===== src/rtl/vga_scanout.sv =====
// ---------------------------------------------------------------------------
// vga_scanout
//
// Read side of the 320x240, 3-bit-colour framebuffer. Generates 640x480@60Hz
// VGA timing from the 50 MHz system clock, reads each stored pixel twice per
// line and on two consecutive lines (2x2 doubling), and drives the DE-series
// VGA DAC pins. Also emits a one-clk frame_done pulse once per frame for the
// game logic.
//
// Ports:
//   clk          50 MHz system clock (only clock)
//   reset        asynchronous, active-high reset
//   fb_addr      framebuffer read address, (y/2)*320 + (x/2), 17 bits
//   fb_data      {R,G,B} read data, valid one clk after fb_addr
//   frame_done   one-clk pulse when pixel (H_VIS-1, V_VIS-1) reaches the pins
//   VGA_CLK      25 MHz pixel clock, rising edge mid-pixel
//   VGA_HS/VS    active-low syncs
//   VGA_BLANK_N  low outside the visible area
//   VGA_SYNC_N   tied low
//   VGA_R/G/B    stored colour bit replicated to 10 bits, 0 when blanked
//
// Pipeline (each stage advances on a pixel tick):
//   stage 0: hc/vc counters and combinational vis/hs/vs decode
//   stage 1: fb_addr and delayed vis/hs/vs
//   stage 2: fb_data captured, all VGA pins registered
// The address is presented 2 clk before fb_data is sampled, leaving 1 clk of
// margin over the framebuffer's fixed 1-clk read latency.
// ---------------------------------------------------------------------------
module vga_scanout #(
    parameter int H_VIS  = 640,
    parameter int H_FP   = 16,
    parameter int H_SYNC = 96,
    parameter int H_BP   = 48,
    parameter int V_VIS  = 480,
    parameter int V_FP   = 10,
    parameter int V_SYNC = 2,
    parameter int V_BP   = 33
) (
    input  logic        clk,
    input  logic        reset,
    output logic [16:0] fb_addr,
    input  logic [2:0]  fb_data,
    output logic        frame_done,
    output logic        VGA_CLK,
    output logic        VGA_HS,
    output logic        VGA_VS,
    output logic        VGA_BLANK_N,
    output logic        VGA_SYNC_N,
    output logic [9:0]  VGA_R,
    output logic [9:0]  VGA_G,
    output logic [9:0]  VGA_B
);

    localparam int H_TOTAL = H_VIS + H_FP + H_SYNC + H_BP;
    localparam int V_TOTAL = V_VIS + V_FP + V_SYNC + V_BP;

    localparam logic [9:0] H_LAST     = 10'(H_TOTAL - 1);
    localparam logic [9:0] V_LAST     = 10'(V_TOTAL - 1);
    localparam logic [9:0] H_VIS_END  = 10'(H_VIS);
    localparam logic [9:0] V_VIS_END  = 10'(V_VIS);
    localparam logic [9:0] H_SYNC_BEG = 10'(H_VIS + H_FP);
    localparam logic [9:0] H_SYNC_END = 10'(H_VIS + H_FP + H_SYNC);
    localparam logic [9:0] V_SYNC_BEG = 10'(V_VIS + V_FP);
    localparam logic [9:0] V_SYNC_END = 10'(V_VIS + V_FP + V_SYNC);
    localparam logic [9:0] H_VIS_LAST = 10'(H_VIS - 1);
    localparam logic [9:0] V_VIS_LAST = 10'(V_VIS - 1);

    // pix_tick is 0 on the edge that acts as a pixel tick, so the first edge
    // after reset release is a tick and VGA_CLK (= ~pix_tick) falls as the
    // pins change and rises mid-pixel.
    logic       pix_tick;
    logic       tick;
    logic [9:0] hc;
    logic [9:0] vc;

    assign tick = ~pix_tick;

    // Stage 0 decode
    logic        vis0;
    logic        hs0;
    logic        vs0;
    logic        last0;
    logic [16:0] addr0;

    // Stage 1 delayed copies
    logic vis1;
    logic hs1;
    logic vs1;
    logic last1;

    always_ff @(posedge clk or posedge reset) begin
        if (reset) begin
            pix_tick <= 1'b0;
            VGA_CLK  <= 1'b1;
        end else begin
            pix_tick <= ~pix_tick;
            VGA_CLK  <= pix_tick;
        end
    end

    always_ff @(posedge clk or posedge reset) begin
        if (reset) begin
            hc <= '0;
            vc <= '0;
        end else if (tick) begin
            if (hc == H_LAST) begin
                hc <= '0;
                if (vc == V_LAST) begin
                    vc <= '0;
                end else begin
                    vc <= vc + 10'd1;
                end
            end else begin
                hc <= hc + 10'd1;
            end
        end
    end

    // 320 * (vc/2) built as 256*(vc/2) + 64*(vc/2); 17 bits hold the
    // maximum of 239*320 + 319 = 76799 without overflow.
    always_comb begin
        vis0  = (hc < H_VIS_END) && (vc < V_VIS_END);
        hs0   = !((hc >= H_SYNC_BEG) && (hc < H_SYNC_END));
        vs0   = !((vc >= V_SYNC_BEG) && (vc < V_SYNC_END));
        last0 = (hc == H_VIS_LAST) && (vc == V_VIS_LAST);
        addr0 = {1'b0, vc[8:1], 8'b0} + {3'b0, vc[8:1], 6'b0} + {8'b0, hc[9:1]};
    end

    // Stage 1: address held outside the visible area so it never leaves
    // the 0..76799 range.
    always_ff @(posedge clk or posedge reset) begin
        if (reset) begin
            fb_addr <= '0;
            vis1    <= 1'b0;
            hs1     <= 1'b1;
            vs1     <= 1'b1;
            last1   <= 1'b0;
        end else if (tick) begin
            if (vis0) begin
                fb_addr <= addr0;
            end
            vis1  <= vis0;
            hs1   <= hs0;
            vs1   <= vs0;
            last1 <= last0;
        end
    end

    // Stage 2: pins. frame_done is written on every edge so it lasts exactly
    // one clk: set on the tick that emits the last visible pixel, cleared on
    // the following non-tick edge.
    always_ff @(posedge clk or posedge reset) begin
        if (reset) begin
            VGA_HS      <= 1'b1;
            VGA_VS      <= 1'b1;
            VGA_BLANK_N <= 1'b0;
            VGA_R       <= '0;
            VGA_G       <= '0;
            VGA_B       <= '0;
            frame_done  <= 1'b0;
        end else begin
            frame_done <= tick & last1;
            if (tick) begin
                VGA_HS      <= hs1;
                VGA_VS      <= vs1;
                VGA_BLANK_N <= vis1;
                VGA_R       <= vis1 ? {10{fb_data[2]}} : 10'd0;
                VGA_G       <= vis1 ? {10{fb_data[1]}} : 10'd0;
                VGA_B       <= vis1 ? {10{fb_data[0]}} : 10'd0;
            end
        end
    end

    assign VGA_SYNC_N = 1'b0;

endmodule


===== config.mk =====
export PLATFORM = asap7
export DESIGN_NAME = vga_scanout
export DESIGN_NICKNAME = d
export VERILOG_FILES = /design/src/rtl/vga_scanout.sv
export SDC_FILE = /design/constraint.sdc
export NUM_CORES = 1
export LEC_CHECK = 0
export CAP_MARGIN = 20
export CORE_ASPECT_RATIO = 1.4
export CORE_MARGIN = 1
export CORE_UTILIZATION = 55
export CORNER = BC
export DETAILED_ROUTE_END_ITERATION = 12
export DONT_BUFFER_PORTS = 1
export GPL_TIMING_DRIVEN = 0
export MAX_ROUTING_LAYER = M5
export PLACE_DENSITY = 0.73
export SLEW_MARGIN = 20
export SYNTH_ARGS = -nofsm -noshare
export SYNTH_HDL_FRONTEND = slang
export SYNTH_SLANG_ARGS = --single-unit

===== constraint.sdc =====
# times in ps, capacitances in fF
create_clock -name clk -period 300 [get_ports clk]
set_input_delay 60 -clock clk [delete_from_list [all_inputs] [get_ports clk]]
set_output_delay 60 -clock clk [all_outputs]
set_load 1 [all_outputs]

==> impl_metrics.yaml, run 1 <==
outcome:
  status: "finished clean"
setup_path:
  cpPeakStageDelay_ps: 53
  cp-end-kind: "register"
  critical_path.cell_chain: "BUFx2, BUFx3, NOR2x1, FAx1, INVx1, AND2x2, AO221x1, XOR2x2, AO21x1"
  critPathSlowestCell: "FAx1"
  critPathRequiredTime_ps: 331
  rrSetupSlack_ps: 27
  path_class: "register to register"
  cp-start-kind: "register"
  crit_path_max_fanout: 10
  worstPathArrival_ps: 304
timing:
  setup_tns_ps: 0
  rsz0062_at_grt: "no"
  max_slew_margin_pct: 48.7
  finalHoldViolations: 0
  setup_viol: 0
  skew_ps: 4.58
  fmax_mhz: 3660
  tightest_slew_ps: 164
  finalMaxSlewViolations: 0
  post-route-period-util_pct: 91.1
  fin_crit_ps: 273
  fin_hold_ws_ps: 15.2
synthesis:
  synth_xor_area_share_pct: 9.79
  synth-main-ff-cell: "DFFASRHQNx1"
  synth.area.top_cells: "DFFASRHQNx1, BUFx2, XNOR2x2"
  synth_simple_gate_area_share_pct: 18.4
  yosys_warnings: 1
  synth_largest_area_cell: "DFFASRHQNx1"
  synthMostInstantiatedCell: "DFFASRHQNx1"
  async_reset_ff_share_pct: 100
  synth_cell_types: 39
  yosys.area.top_type_share_pct: 42.6
  synthAdderAreaFrac_pct: 2.55
  postSynthCellCount: 323
  synth-seq-area-share_pct: 42.6
  ys_ff_latch: 50
  syn_area_per_cell_um2: 0.138
  synth-compound-area-share_pct: 13.3
  ys_top_cells_by_count: "DFFASRHQNx1, INVx1, BUFx2, NAND2x1, OA21x2"
  synth_comb_area_leader: "simple AND/OR/NAND/NOR gates"
  syn-cell-area_um2: 44.5
cts:
  clock-sinks: 50
  cts-root-buf: "BUFx2"
  clock_latency_ps: 42
  cts-htree-levels: 2
  holdBufCountCts: 0
  postCtsSetupBuffers: 0
  cts_buffer_depth: 2
  cts_tree: "done"
  cts_resized: 0
  cts_made_buffers: 5
  path_clk_slew_ps: 31
final_layout:
  stdcell_count: 458
  antenna_cells: 0
  multi_input_area_um2: 19.6
  final_nets: 387
  regArea_um2: 19.0
  syn2layout_area_growth_pct: 11.3
  n_fill_cell: 438
  max_flop_register: "fb_addr"
  largest_reg_flops: 17
  drive_above_1_share_pct: 33.2
  reg.largest.list: "fb_addr (17), hc (10), vc (10)"
grt:
  grt_overflow: 0
  grt_most_used_layer: "M3"
  grt_max_degree: 51
  grt_pass1_vias: 2617
  grt.total_usage_pct: 10.1
  grt_first_pass_wirelength_um: 1200
  grt_use_m3_pct: 16.6
  globalRoutem4Util_pct: 2.43
  grt_util_m2_pct: 15.8
power:
  powerDensity_mw_per_mm2: 5900
  p_leak_nw: 27.0
  ir_drop_mv: 1.85
placement:
  dp.cells: 450
  dp_hpwl_um: 570
  portBuffers: 0
  globalplace.congestion: 0.542
drt:
  ant_nets: 0
  dr.pass1.iters: 3
  routed_wirelength_um: 732
  wl_m3_um: 389
  vias_per_cell: 5.93
  vias: 2716
  wl_per_cell_um: 1.60
  drtIter0Drc: 102
  route.m4.wl_um: 66
  wl_m2_um: 244
  drcViolationCount: 0
floorplanning:
  die_h_um: 12.6
  rows: 39
  start_util_pct: 55.9
  die_w_um: 9.60
  core_area_um2: 79.6
  ios: 58
  fp.dieArea_um2: 121
flow_run:
  drv_cap: 0
min_path:
  hold_class: "input pin to register"
-- cell type report --
type	instances	share of cell area, %
clock buffer	7	1.03
clock inverter	1	0.147
multi-input combinational	175	39.6
buffer	46	7.30
sequential	50	38.3
tie	51	4.50
tap	78	4.59
inverter	50	4.53
-- routing by layer --
layer | part of all wire (%) | vias to the layer above
M3 | 53 | 124
M6 | 0 | 0
M1 | - | 1061
M4 | 9.0 | 35
M5 | 4.5 | 0
M7 | 0 | -
M2 | 33 | 1496
-- kinds of logic (layout without fill, tap and decap cells) --
| family | Yosys count | after routing |
|---|---|---|
| AND/OR/NAND/NOR | 87 | 87 |
| XOR/XNOR | 27 | 27 |
| AO/OA/AOI/OAI | 54 | 54 |
| adder cells (fa/ha/maj) | 7 | 7 |
| buffers and inverters | 96 | 104 |
| flip-flops | 50 | 50 |
| other | 2 | 51 |
-- worst max-delay path, delay by kind of cell, from the launching register on --
kind / cells / cell delay (ps)
AO/OA/AOI/OAI: 2 / 41
XOR/XNOR: 1 / 28
adder cells (fa/ha/maj): 1 / 53
buffers and inverters: 3 / 68
flip-flops: 1 / 42
AND/OR/NAND/NOR: 2 / 29
-- report_power, final --
part | internal, mW | switching (mW)
clock | 0.0331 | 0.0775
combinational | 0.00667 | 0.0165
sequential | 0.158 | 0.000232
total | 0.198 | 0.0942
-- stage by stage --
stage	total power [mW]	instance area (um^2)	setup WS, ps	util, %
6_report	0.292	49.5	26.7	62.2
2_1_floorplan	0.185	46.7	42.2	-
4_1_cts	0.295	49.5	24.5	62.2
3_5_place_dp	0.187	49.0	27.3	61.5
3_3_place_gp	0.187	48.9	29.5	61.5
5_1_grt	0.303	49.5	14.2	62.2
-- placed cells by master, fill, tap and decap left out, types with 2 or more instances in the layout --
master       synthesis  final
AND2x2              10     10
AOI211x1             2      2
BUFx6f               3      3
AND3x1               9      9
AO32x1               6      6
OR3x1               10     10
BUFx2               40     47
AO22x1               4      4
BUFx3                3      3
OR2x2                5      5
NOR2x1              15     15
TIEHIx1              1     50
AND4x1               5      5
FAx1                 3      3
OR4x1                2      2
OA211x2              2      2
XNOR2x2             16     16
XOR2x2               9      9
OR5x1                4      4
DFFASRHQNx1         50     50
XNOR2x1              2      2
OR3x4                2      2
OR3x2                2      2
MAJx2                4      4
NAND2x1             18     18
OA21x2              17     17
OAI21x1              7      7
AOI21x1              2      2
AO21x1              12     12
INVx1               49     48
-- final timing paths --
| path | startpoint | to | depth (start not counted) |
|---|---|---|---|
| hold reg to reg | pix_tick$_DFF_PP0_ | pix_tick$_DFF_PP0_ | 0 |
| setup reg to reg | vc[5]$_DFFE_PP0P_ | fb_addr[12]$_DFFE_PP0P_ | 9 |
| min in group asynchronous | reset | VGA_B[8]$_DFFE_PP0N_ | 1 |
| hold / removal | fb_data[0] | VGA_B[8]$_DFFE_PP0N_ | 1 |
| setup / recovery | vc[5]$_DFFE_PP0P_ | fb_addr[12]$_DFFE_PP0P_ | 9 |
| max in group asynchronous | reset | hs1$_DFFE_PP1N_ | 1 |
(Power assumes the default switching activity.)
==> run 2: changes to the inputs <==
CORE_MARGIN = 0.75   (was 1)
MAX_ROUTING_LAYER = not set   (was M5)
==> run 2 against run 1 <==
  * Non-clock buffer count stayed put
  * Sequential share of layout area down 0.18 points
  * Critical endpoint unchanged
  * Sequential cell count is the same
==> impl_metrics.yaml, run 2 (synthesis gave the netlist of run 1 again) <==
drt:
  ant_nets: 0
  route.m4.wl_um: 65
  dr.pass1.iters: 4
  vias: 2746
  wl_m2_um: 241
  wl_m3_um: 385
  drtIter0Drc: 63
  drcViolationCount: 0
  vias_per_cell: 6.00
  routed_wirelength_um: 718
  wl_per_cell_um: 1.57
power:
  ir_drop_mv: 2.14
  p_leak_nw: 27.3
  switchingPower_mw: 0.0997
  internal_power_mw: 0.221
  powerDensity_mw_per_mm2: 6440
  power.share.switching_pct: 31.1
  clkPwrFrac_pct: 43.4
  p_seq_share_pct: 49.4
  combPwrFrac_pct: 7.2
  power_mw: 0.321
setup_path:
  critical_path.cell_chain: "BUFx2, BUFx3, NOR2x1, FAx1, INVx1, AND2x2, AO221x1, XOR2x2, AO21x1"
  crit_path_max_fanout: 10
  critPathSlowestCell: "FAx1"
  worst_r2r_endpoint: "fb_addr[12]$_DFFE_PP0P_"
  rrSetupSlack_ps: 23
  path_class: "register to register"
  cpPeakStageDelay_ps: 54
  critPathRequiredTime_ps: 332
  worst_r2r_path_depth: 9
  worstPathArrival_ps: 309
  cp-end-kind: "register"
  reg2reg_from: "vc[5]$_DFFE_PP0P_"
  cp-start-kind: "register"
floorplanning:
  rows: 39
  die_w_um: 9.10
  start_util_pct: 55.9
  die_h_um: 12.1
  ios: 58
  fp.dieArea_um2: 111
  core_area_um2: 79.6
grt:
  grt_first_pass_wirelength_um: 1190
  grt_max_degree: 51
  grt.total_usage_pct: 8.42
  grt_pass1_vias: 2559
  grt_overflow: 0
final_layout:
  syn2layout_area_growth_pct: 11.8
  stdcell_count: 458
  final_nets: 387
  largest_reg_flops: 17
  drive_above_1_share_pct: 33.2
  antenna_cells: 0
  n_fill_cell: 460
  reg.largest.list: "fb_addr (17), hc (10), vc (10)"
  final_cell_mix: "DFFASRHQNx1, TIEHIx1, INVx1, BUFx2, NAND2x1"
  max_flop_register: "fb_addr"
placement:
  post-place-ws_ps: 26.9
  dp.cells: 450
  globalplace.congestion: 0.537
  dp_hpwl_um: 558
  portBuffers: 0
cts:
  cts_resized: 0
  holdBufCountCts: 0
  cts_buffer_depth: 2
  cts_made_buffers: 5
  postCtsSetupBuffers: 0
  cts_tree: "done"
  cts-root-buf: "BUFx2"
  clock-sinks: 50
  cts-htree-levels: 2
  clock_latency_ps: 43
  path_clk_slew_ps: 34
min_path:
  min_to: "VGA_G[8]$_DFFE_PP0N_"
  whs_path_depth: 1
  hold_start: "fb_data[1]"
  hold_class: "input pin to register"
timing:
  setup_slack_ps: 23.0
  fmax_mhz: 3610
  max_slew_margin_pct: 42.9
  post-route-period-util_pct: 92.3
  finalHoldViolations: 0
  skew_ps: 4.63
  tightest_slew_ps: 183
  rsz0062_at_grt: "no"
  finalMaxSlewViolations: 0
  setup_tns_ps: 0
  fin_crit_ps: 277
  setup_viol: 0
outcome:
  status: "finished clean"
flow_run:
  drv_cap: 0
run 2: changes by cell type in the layout (fill, tap and decap cells not counted):
cell   change
BUFx8      +2
INVx5      +1
INVx3      -1
BUFx2      -2
run 2: layer usage:
layer / track usage [%] / vias to the layer above / share of wire (%)
M4: 2.17 / 34 / 9.1
M1: - / 1060 / -
M6: 0 / 0 / 0
M5: 2.49 / 0 / 3.5
M2: 17.5 / 1518 / 34
M7: 0 / - / 0
M3: 18.7 / 134 / 54
run 2: stage by stage:
step,hold slack [ps],cell area [um^2],utilization [%]
2_1_floorplan,33.6,46.7,-
3_3_place_gp,35.9,48.9,61.5
3_5_place_dp,36.5,49.0,61.5
4_1_cts,13.6,49.8,62.5
5_1_grt,10.2,49.8,62.5
6_report,14.1,49.8,62.5
run 2: critical path: cells and delay by family (launching register included):
family	cells	cell delay, ps
XOR/XNOR	1	28
buffers and inverters	3	68
AO/OA/AOI/OAI	2	41
AND/OR/NAND/NOR	2	29
adder cells (fa/ha/maj)	1	54
flip-flops	1	43
run 2: how the worst max path moves through the flow:
stage / from / end / depth (start not counted)
3_5_place_dp: vc[5]$_DFFE_PP0P_ / fb_addr[12]$_DFFE_PP0P_ / 9
6_report: vc[5]$_DFFE_PP0P_ / fb_addr[12]$_DFFE_PP0P_ / 9
4_1_cts: vc[5]$_DFFE_PP0P_ / fb_addr[12]$_DFFE_PP0P_ / 9
3_3_place_gp: vc[5]$_DFFE_PP0P_ / fb_addr[12]$_DFFE_PP0P_ / 9
2_1_floorplan: vc[5]$_DFFE_PP0P_ / fb_addr[12]$_DFFE_PP0P_ / 9
5_1_grt: vc[5]$_DFFE_PP0P_ / fb_addr[12]$_DFFE_PP0P_ / 9
run 2: layout make-up:
cell class              count  area (um^2)  area share (%)
multi-input cells         175         19.6            39.5
flip-flops and latches     50         19.0            38.1
plain buffers              46         3.62            7.26
well taps                  78         2.27            4.57
inverters                  50         2.25            4.51
tie cells                  51         2.23            4.48
clock buffers               7        0.714            1.44
clock inverters             1        0.102           0.205
run 2: power groups by stage:
stage / combinational, mW / sequential (mW) / clock [mW]
5_1_grt: 0.0249 / 0.158 / 0.149
2_1_floorplan: 0.0213 / 0.164 / 0
3_5_place_dp: 0.0232 / 0.164 / 0
3_3_place_gp: 0.0229 / 0.164 / 0
6_report: 0.0232 / 0.158 / 0.139
4_1_cts: 0.0232 / 0.158 / 0.141
==> run 3: changes to the inputs <==
ABC_AREA = 1   (was not set)
CORE_ASPECT_RATIO = 0.8   (was 1.4)
==> run 3 against run 2 <==
  * Total power shrank 0.80%
  * Cell area rose by 4.7%
  * Count of clock-buffer cells in the layout fell by 1
  * Synthesized area up 6.5%
  * Non-clock buffer count decreased by 8
  * Sequential share of layout area down 1.7 points
  * Critical path depth grew 2
  * Setup slack better by 4.0 ps
  * Sequential cell count did not move
  * Sequential power hardly changed
  * Final cell count rose by 4.4%
  * Critical endpoint is now fb_addr[14]$_DFFE_PP0P_
==> impl_metrics.yaml, run 3 <==
outcome:
  status: "finished clean"
final_layout:
  final_nets: 425
  antenna_cells: 0
  final_common_cell: "INVx1"
  max_flop_register: "fb_addr"
  syn2layout_area_growth_pct: 9.87
  reg.largest.list: "fb_addr (17), hc (10), vc (10)"
  final_cell_mix: "INVx1, DFFASRHQNx1, TIEHIx1, NOR2x1, BUFx2"
  drive_above_1_share_pct: 27.3
  fin_area_um2: 52.1
  final_core_util_pct: 62.0
  stdcell_count: 478
  largest_reg_flops: 17
grt:
  grt.total_usage_pct: 7.98
  grt_max_degree: 51
  grt_first_pass_wirelength_um: 1210
  grt_pass1_vias: 2588
  grt_overflow: 0
timing:
  setup_tns_ps: 0
  tightest_slew_ps: 166
  skew_ps: 5.43
  rsz0062_at_grt: "no"
  finalMaxSlewViolations: 0
  finalHoldViolations: 0
  fin_crit_ps: 273
  fmax_mhz: 3660
  setup_viol: 0
  post-route-period-util_pct: 91.0
  setup_slack_ps: 27.1
  max_slew_margin_pct: 48.3
setup_path:
  path_class: "register to register"
  cp-start-kind: "register"
  crit_path_max_fanout: 6
  cp-end-kind: "register"
  critPathRequiredTime_ps: 329
  worstPathArrival_ps: 302
cts:
  holdBufCountCts: 0
  cts-htree-levels: 2
  cts-root-buf: "BUFx2"
  path_clk_slew_ps: 36
  cts_tree: "done"
  cts_buffer_depth: 2
  clock-sinks: 50
  clock_latency_ps: 43
  postCtsSetupBuffers: 0
  cts_made_buffers: 5
  cts_resized: 0
placement:
  dp.cells: 470
  place_area_um2: 51.3
  post-place-ws_ps: 32.3
  globalplace.congestion: 0.534
  portBuffers: 0
  dp_hpwl_um: 579
drt:
  wl_per_cell_um: 1.54
  vias: 2915
  drcViolationCount: 0
  vias_per_cell: 6.10
  routed_wirelength_um: 735
  ant_nets: 0
  drtIter0Drc: 47
  dr.pass1.iters: 2
synthesis:
  syn_area_per_cell_um2: 0.131
  yosys.area.top_type_share_pct: 40.0
  postSynthCellCount: 361
  synth_cell_types: 29
  synth-seq-area-share_pct: 40.0
  async_reset_ff_share_pct: 100
  syn-cell-area_um2: 47.4
  ys_top_cells_by_count: "INVx1, DFFASRHQNx1, NOR2x1, BUFx2, NAND2x1"
  synthMostInstantiatedCell: "INVx1"
  synth.area.top_cells: "DFFASRHQNx1, NOR2x1, XOR2x2"
  yosys_warnings: 1
  synth-main-ff-cell: "DFFASRHQNx1"
  ys_ff_latch: 50
  synth_largest_area_cell: "DFFASRHQNx1"
floorplanning:
  ios: 58
  die_h_um: 9.80
  rows: 30
  fp.dieArea_um2: 116
  start_util_pct: 56.5
  die_w_um: 11.9
  core_area_um2: 84.0
flow_run:
  drv_cap: 0
power:
  powerDensity_mw_per_mm2: 6110
  p_leak_nw: 27.9
  ir_drop_mv: 2.70
min_path:
  hold_class: "input pin to register"
==> run 3: cell type report <==
| type | instances | area [um^2] |
|---|---|---|
| fillers | 434 | 31.9 |
| plain buffers | 38 | 3.11 |
| clock inverters | 2 | 0.175 |
| tie cells | 51 | 2.23 |
| flip-flops and latches | 50 | 19.0 |
| inverters | 59 | 2.67 |
| well taps | 60 | 1.75 |
| clock buffers | 6 | 0.598 |
| multi-input cells | 212 | 22.6 |
==> run 3: critical path: stages (launching register included) <==
cell and delay (ps):
DFFASRHQNx1 51, BUFx2 25, INVx1 14, NAND2x1 15, INVx1 11, FAx1 47, INVx1 27, AOI21x1 18
NAND2x1 14, OAI21x1 9, XOR2x2 20, OAI21x1 8
==> run 3: per-layer routing <==
metal | wire, um | up-vias | GRT usage [%] | part of all wire, %
M1 | - | 1137 | - | -
M2 | 295 | 1606 | 19.5 | 40
M3 | 341 | 151 | 15.7 | 46
M4 | 82 | 21 | 2.36 | 11
M5 | 16 | 0 | 1.53 | 2.2
M6 | 0 | 0 | 0 | 0
M7 | 0 | - | 0 | 0
==> run 3: kinds of logic (layout without fill, tap and decap cells) <==
logic type | count (synthesis) | after routing | share of synthesized area, %
adder cells (fa/ha/maj) | 3 | 3 | 1.29
AND/OR/NAND/NOR | 119 | 119 | 22.9
other | 2 | 51 | 0.185
buffers and inverters | 97 | 105 | 12.1
flip-flops | 50 | 50 | 40.0
XOR/XNOR | 31 | 31 | 10.5
AO/OA/AOI/OAI | 59 | 59 | 13.0
==> run 3: metrics by stage <==
stage	hold slack (ps)	total power [mW]
after floorplan	38.8	0.185
after global placement	40.1	0.187
after detailed placement	40.1	0.187
after CTS	12.0	0.320
after global routing	9.13	0.329
final	12.5	0.318
==> run 3: final timing paths <==
check                                          end  slack (ps)  cells past startpoint         startpoint
hold / removal                VGA_G[8]$_DFFE_PP0N_          13                      1         fb_data[1]
setup / recovery           fb_addr[14]$_DFFE_PP0P_          27                     11  vc[3]$_DFFE_PP0P_
setup reg to reg           fb_addr[14]$_DFFE_PP0P_          27                     11  vc[3]$_DFFE_PP0P_
hold reg to reg               frame_done$_DFF_PP0_          40                      1  last1$_DFFE_PP0N_
max in group asynchronous       VGA_HS$_DFFE_PP1N_         197                      1              reset
min in group asynchronous   fb_addr[1]$_DFFE_PP0P_          33                      1              reset
==> run 3: where the power goes <==
part / total, mW / switching (mW) / internal [mW]
Clock: 0.137 / 0.0858 / 0.0508
Combinational: 0.0231 / 0.0164 / 0.00667
Sequential: 0.158 / 0.000218 / 0.158
